==> config.mk <==
export PLATFORM = asap7
export DESIGN_NAME = interrupt_controller
export DESIGN_NICKNAME = d
export VERILOG_FILES = /design/src/rtl/interrupt_controller_pkg.sv /design/src/rtl/interrupt_controller_sync.sv /design/src/rtl/interrupt_controller.sv
export SDC_FILE = /design/constraint.sdc
export NUM_CORES = 1
export LEC_CHECK = 0
export CAP_MARGIN = 10
export CORE_AREA = 1 1 5.1 5.3
export CORNER = BC
export DETAILED_ROUTE_END_ITERATION = 10
export DIE_AREA = 0 0 6.1 6.3
export DONT_BUFFER_PORTS = 1
export PLACE_DENSITY = 0.66
export SYNTH_ARGS = -nofsm -noshare
export SYNTH_HDL_FRONTEND = slang
export SYNTH_SLANG_ARGS = --single-unit
export TNS_END_PERCENT = 30
==> constraint.sdc <==
# times in ps, capacitances in fF
create_clock -name Clock -period 120 [get_ports Clock]
set_input_delay 24 -clock Clock [delete_from_list [all_inputs] [get_ports Clock]]
set_output_delay 24 -clock Clock [all_outputs]
set_load 1 [all_outputs]
==> src/rtl/interrupt_controller_pkg.sv <==
// Shared definitions for the interrupt controller: state codes, source IDs
// and the fixed-priority winner selection.
package interrupt_controller_pkg;

    // Controller states; the encoding is visible on the IcState debug output.
    typedef enum logic [1:0] {
        IC_IDLE = 2'b00,
        IC_REQ  = 2'b01,
        IC_GAP  = 2'b10
    } ic_state_e;

    // Source IDs reported on IID_Sync.
    localparam logic EV_INT_0 = 1'b0;
    localparam logic EV_INT_1 = 1'b1;

    localparam logic TRUE  = 1'b1;
    localparam logic FALSE = 1'b0;

    // Source 0 always beats source 1.
    function automatic logic prio_pick(input logic [1:0] eligible);
        return eligible[0] ? EV_INT_0 : EV_INT_1;
    endfunction

endpackage

==> src/rtl/interrupt_controller_sync.sv <==
// Multi-flop synchroniser for one asynchronous interrupt line, followed by a
// rising-edge detector on the synchronised value.
module int_sync
    import interrupt_controller_pkg::*;
#(
    parameter int SYNC_STAGES = 2
) (
    input  logic Clock,
    input  logic SysReset,
    input  logic AsyncIn,
    output logic SyncOut,
    output logic RiseEdge
);

    logic [SYNC_STAGES-1:0] sync_q;
    logic                   hist_q;

    // Shift the raw line through the synchroniser chain; keep one cycle of history.
    always_ff @(posedge Clock or negedge SysReset) begin
        if (!SysReset) begin
            sync_q <= '0;
            hist_q <= FALSE;
        end else begin
            sync_q <= {sync_q[SYNC_STAGES-2:0], AsyncIn};
            hist_q <= sync_q[SYNC_STAGES-1];
        end
    end

    assign SyncOut  = sync_q[SYNC_STAGES-1];
    assign RiseEdge = sync_q[SYNC_STAGES-1] & ~hist_q;

endmodule

==> src/rtl/interrupt_controller.sv <==
// Two-source interrupt controller: synchronises the external lines, latches
// pending events, masks them with IntEn and presents one request (IRQ_Int /
// IID_Sync) that is held until the branch/exception controller acks it.
//
// Handshake: IRQ_Int is the valid, IntAck the one-cycle accept. While
// IRQ_Int is high, IID_Sync does not change. An IntAck seen in REQ completes
// the transfer; IntAck in any other state is ignored.
module interrupt_controller
    import interrupt_controller_pkg::*;
#(
    parameter int         SYNC_STAGES = 2,
    parameter logic [1:0] EDGE_TRIG   = 2'b11
) (
    input  logic       Clock,
    input  logic       SysReset,
    input  logic [1:0] IntReq,
    input  logic [1:0] IntEn,
    input  logic       IntAck,
    output logic       IRQ_Int,
    output logic       IID_Sync,
    output logic [1:0] IntPending,
    output logic       IntBusy,
    output ic_state_e  IcState
);

    logic [1:0] sync_s;
    logic [1:0] rise_s;
    logic [1:0] pend_q, pend_d;
    logic [1:0] clr_s;
    logic [1:0] elig_s;
    ic_state_e  state_q, state_d;
    logic       iid_q, iid_d;

    for (genvar i = 0; i < 2; i++) begin : g_sync
        int_sync #(.SYNC_STAGES(SYNC_STAGES)) u_sync (
            .Clock    (Clock),
            .SysReset (SysReset),
            .AsyncIn  (IntReq[i]),
            .SyncOut  (sync_s[i]),
            .RiseEdge (rise_s[i])
        );
    end

    // Pending next-state: edge sources latch (new edge beats ack clear), level sources follow the line.
    always_comb begin
        clr_s = '0;
        if (state_q == IC_REQ && IntAck) begin
            clr_s[iid_q] = TRUE;
        end
        for (int i = 0; i < 2; i++) begin
            pend_d[i] = EDGE_TRIG[i] ? (rise_s[i] | (pend_q[i] & ~clr_s[i])) : sync_s[i];
        end
    end

    assign elig_s = pend_q & IntEn;

    // Request FSM next-state: arbitrate in IDLE, hold in REQ, one settle cycle in GAP.
    always_comb begin
        state_d = state_q;
        iid_d   = iid_q;
        unique case (state_q)
            IC_IDLE: begin
                if (|elig_s) begin
                    iid_d   = prio_pick(elig_s);
                    state_d = IC_REQ;
                end
            end
            IC_REQ: begin
                if (IntAck) begin
                    state_d = IC_GAP;
                end else if (!IntEn[iid_q]) begin
                    state_d = IC_IDLE;
                end
            end
            IC_GAP:  state_d = IC_IDLE;
            default: state_d = IC_IDLE;
        endcase
    end

    // State, latched ID and pending flags.
    always_ff @(posedge Clock or negedge SysReset) begin
        if (!SysReset) begin
            state_q <= IC_IDLE;
            iid_q   <= EV_INT_0;
            pend_q  <= '0;
        end else begin
            state_q <= state_d;
            iid_q   <= iid_d;
            pend_q  <= pend_d;
        end
    end

    assign IRQ_Int    = (state_q == IC_REQ);
    assign IID_Sync   = iid_q;
    assign IntPending = pend_q;
    assign IntBusy    = (state_q != IC_IDLE);
    assign IcState    = state_q;

endmodule

# --- Word-level counts from Yosys, hierarchy flattened ---
# Cells that the tools add are included.
totals:
  regBits: 11
  in_bits: 7
  output_inout_bits: 7
  word_cells: 40
classes:
  n_lt_le_gt_ge: 2
  eq_ne: 3
  mux: 10
  n_bitwise: 11
  reduce_logical: 7
op_table:
  columns: ["operator", "n"]
  rows:
  - ["2-bit 2-to-1 mux", 4]
  - ["1-bit AND", 4]
  - ["1-bit 2-to-1 mux", 4]
  - ["1-bit inverter", 4]
  - ["2-bit one-hot mux with 2 select lines", 1]
  - ["2-bit AND reduction", 2]
  - ["3-bit inequality test (second input constant)", 1]
  - ["2-bit AND", 1]
  - ["2-bit by 1-bit == test with 1-bit output (second input constant)", 1]
  - ["1-bit logical AND", 2]
  - ["2-bit zero test", 1]
  - ["1-bit by 2-bit less-than comparator with 1-bit output (second input constant)", 1]
  - ["2-bit inequality test (second input constant)", 1]
  - ["1-bit bitwise OR", 2]
  - ["2-bit nonzero test", 1]
  - ["2-bit OR reduction", 1]
  - ["1-bit demux with 1-bit select", 1]
  - ["1-bit greater-or-equal comparator (second input constant)", 1]

# --- Logic depth before layout (Yosys ltp) ---
depth:
  depth_word: 8
  mapped_depth: 3
  depth_no_buf: 3

# --- Cells and area by module ---
# From an unflattened synthesis, not the netlist that was laid out.
unflattened:
  cells_unflattened: 42
  hier_area_um2: 6.809
modules_own_cells:
  columns: ["mod", "instances", "cells_each", "area_each_um2"]
  rows:
  - ["interrupt_controller", 1, 28, 3.922]
  - ["int_sync", 2, 7, 1.443]

# --- Least setup slack after synthesis ---
# No wires, ideal clock.
synth_path:
  kind: "register to register"
  start: "register state_q[1], in the netlist IcState[1]"
  end: "register iid_q, in the netlist IID_Sync"
  setup_ps: 14.6
  arrival_ps: 107.4
  slack_ps: -2.0
  path_stages_with_launch: 4
  n_path_buf: 0
  synth_period_minus_slack_ps: 122.0
  cell_sequence: "DFFASRHQNx1 NAND2x2 OR3x1 OA21x2"
synth_between:
  elab_chain_len: 2
synth_rtl:
  columns: ["element", "line", "rtl"]
  rows:
  - ["start, declared", "interrupt_controller.sv:31", "ic_state_e state_q, state_d;"]
  - ["start signal, assigned", "interrupt_controller.sv:87", "state_q <= state_d;"]
  - ["2-bit zero test", "interrupt_controller.sv:61", "unique case (state_q)"]
  - ["2-bit AND reduction (no source line)", null, null]
  - ["end signal, assigned", "interrupt_controller.sv:88", "iid_q <= iid_d;"]
  - ["end, declared", "interrupt_controller.sv:32", "logic iid_q, iid_d;"]
# No other way between the ends.
# A chain may end at the register's enable or synchronous reset.

# --- Worst setup path after layout ---
layout_path:
  start: "register state_q[0], in the netlist IcState[0]"
  end: "output IntBusy"
layout_between:
  elab_chain_len: 1
layout_rtl:
  columns: ["element", "line", "rtl"]
  rows:
  - ["2-bit nonzero test", "interrupt_controller.sv:96", "assign IntBusy = (state_q != IC_IDLE);"]
  - ["end, declared", "interrupt_controller.sv:22", "output logic IntBusy,"]
# No other way between the ends.

==> out/qor.csv <==
stage,metric,value,unit
run_status,status,"finished, violations left",
run_status,violations,negative setup slack,
global_route,grt_max_degree,12,
synth,synth.cell_area,6.46,um2
finish,syn_to_final_growth,40.9,%
detailed_routing,drc_errors,0,
global_route,grt_pass1_vias,433,
synth,yosys.area_share.simple,13.3,%
min_path,hold_depth,2,
worst_setup_path,critPathRequiredTime,96,ps
clocking,clkSlewWorstSetupHoldPaths,14,ps
detailed_routing,first_pass_iters,1,
finish,drive_above_1_share,43.1,%
synth,synth_seq_area_share,64.6,%
detailed_routing,vias,455,
timing,fin_ws,-23.0,ps
placement,hpwl,78.9,um
timing,fin_setup_tns,-84.2,ps
clocking,cts_tree,done,
clocking,clock_latency,29,ps
synth,synth_comb_area_leader,simple AND/OR/NAND/NOR gates,
finish,instances_no_fill,95,
synth,netlist_instances,38,
synth,avgSynthCellArea,0.170,um2
timing,max_freq,6990,MHz
timing,worstMarginPinSlew,41.4,ps
timing,max_slew_margin,87.1,%
timing,hold_viol_final,0,
synth,yosys.area_share.xor_xnor,0,%
finish,fin_nets,73,
floorplanning,fp-row-count,15,
timing,slew_viol_final,0,
detailed_routing,wl,111,um
clocking,cts_root_buffer,BUFx2,
finish,final_area,9.10,um2
worst_setup_path,worstPathArrival,119,ps
floorplanning,die_h,6.30,um
finish,seq_area,4.17,um2
placement,placedCellCount,79,
floorplanning,initial_core_util,39.4,%
timing,grt_setup_unrepaired,true,
global_route,grt-ovfl-total,0,
clocking,cts.sinks,11,
placement,numPortBuffers,0,
floorplanning,die_w,6.10,um
power_and_ir_drop,ir_drop,0.0110,V
placement,place_ws,-1.10,ps
run,drv_cap,0,
finish,antenna_cells,0,
detailed_routing,drt_iter0_drc,0,
finish,finish.utilization,55.5,%
worst_setup_path,start_kind,flop,
timing,setup_violations,7,
timing,fin_crit_sh,119,%
power_and_ir_drop,powerDensity,54600,nW/um2
synth,synthAdderAreaFrac,0,%
worst_setup_path,cp-end-kind,output port,
detailed_routing,ant_nets,0,
global_route,grt_pass1_wl,172,um
clocking,cts_made_buffers,3,
synth,synth_compound_area_share,11.3,%
placement,gp_congestion,0.458,
min_path,hold_path_class,primary input to flop,
synth,ys_seq_elements,11,
worst_setup_path,crit_fanout,3,
detailed_routing,routedWlPerCell,1.17,um
floorplanning,design.die.area,38.4,um2
timing,fin_skew,1.56,ps
worst_setup_path,path_class,flop to output port,
floorplanning,design.core.area,16.4,um2
worst_setup_path,rr_worst_depth,4,
clocking,htree_levels,1,
timing,post-route-min-period,143,ps
finish,fillCellCount,88,
synth,yosysWarningCount,1,
synth,ys_types,17,
clocking,clk_path_buf_depth,2,
finish,multiInputGateArea,1.59,um2
global_route,grt.total_usage,3.82,%
placement,dpl_cell_area,7.86,um2
power_and_ir_drop,power_leakage,3.84,nW
floorplanning,num_io_pins,14,
detailed_routing,post_drt_via_cell_ratio,4.79,
path summary, 6_finish.rpt:
path,start,to,slack [ps]
setup / recovery,IcState[0],IntBusy,-23
hold / removal,IntAck,IcState[1],3
setup reg to reg,IcState[1],IntPending[1],-8
hold reg to reg,g_sync[0].u_sync.sync_q[0],g_sync[0].u_sync.sync_q[1],32
max in group asynchronous,SysReset,g_sync[0].u_sync.sync_q[0],104
min in group asynchronous,SysReset,IntPending[1],5
through the flow:
step                hold WS (ps)  total power (W)
global placement            7.31         0.000364
global route                1.93         0.000512
finish                      3.04         0.000496
floorplan                   7.10         0.000338
detailed placement          7.31         0.000365
CTS                         2.80         0.000497
where the power goes:
| part | internal [W] | leakage, nW | switching (W) |
|---|---|---|---|
| logic | 0.000115 | 2.36 | 0.0000986 |
| clock network | 0.0000442 | 0.174 | 0.0000450 |
| registers | 0.000167 | 1.31 | 0.0000264 |
worst max-delay path, cell delays in order, from the launching register on:
cell and delay (ps):
DFFASRHQNx1 45, BUFx3 19, NAND2x2 10, BUFx3 15
kinds of logic after synthesis:
family                 Yosys count
buffers and inverters           12
DFF                             11
and+or+nand+nor                  8
AOI/OAI and AO/OA                6
other                            1
cells in the final DEF, fill, tap and decap left out, drive strengths merged:
master / count
BUF: 17
INV: 12
DFFASRHQN: 11
TIEHI: 11
AO22: 3
OR4: 2
AND2: 2
AO21: 1
NAND2: 1
AO32: 1
AND3: 1
AND4: 1
OR3: 1
OA21: 1
registers in the layout, summed over array words and instances, names as in the netlist:
name,count
IntPending,2
IID_Sync,1
g_sync.u_sync.hist_q,2
g_sync.u_sync.sync_q,4
IcState,2
synthesized netlist by cell type:
cell | count | area [um2]
AND2x2 | 1 | 0.0875
AND2x4 | 1 | 0.146
AND3x1 | 1 | 0.0875
AND4x1 | 1 | 0.102
AO21x1 | 1 | 0.0875
AO22x1 | 1 | 0.131
AO22x2 | 2 | 0.292
AO32x1 | 1 | 0.117
DFFASRHQNx1 | 11 | 4.17
INVx1 | 7 | 0.306
INVx2 | 3 | 0.175
INVx4 | 2 | 0.175
NAND2x2 | 1 | 0.146
OA21x2 | 1 | 0.102
OR3x1 | 1 | 0.0875
OR4x1 | 2 | 0.204
TIEHIx1 | 1 | 0.0437
metal layers:
layer,wire length (um),global-route usage [%]
M2,39,6.38
M3,51,7.16
M7,0,0
M6,0,0
M4,15,2.98
M5,5,2.50
area by class of cell:
type,count,share of cell area [%]
clock buffer,4,3.21
inverter,12,7.21
multi-input combinational,14,17.5
sequential,11,45.8
tap,30,9.62
tie,11,5.29
timing repair buffer,13,11.4
what timing repair did:
item                                    in CTS  in global routing
resized for setup                            0                  0
hold buffers                                 7                  0
endpoints found under the hold margin       14                  0
pin swaps                                    0                  0
setup buffers                                5                  0
endpoints found under the setup margin       6                  7
Note: power is estimated with default switching activity, not from simulation.
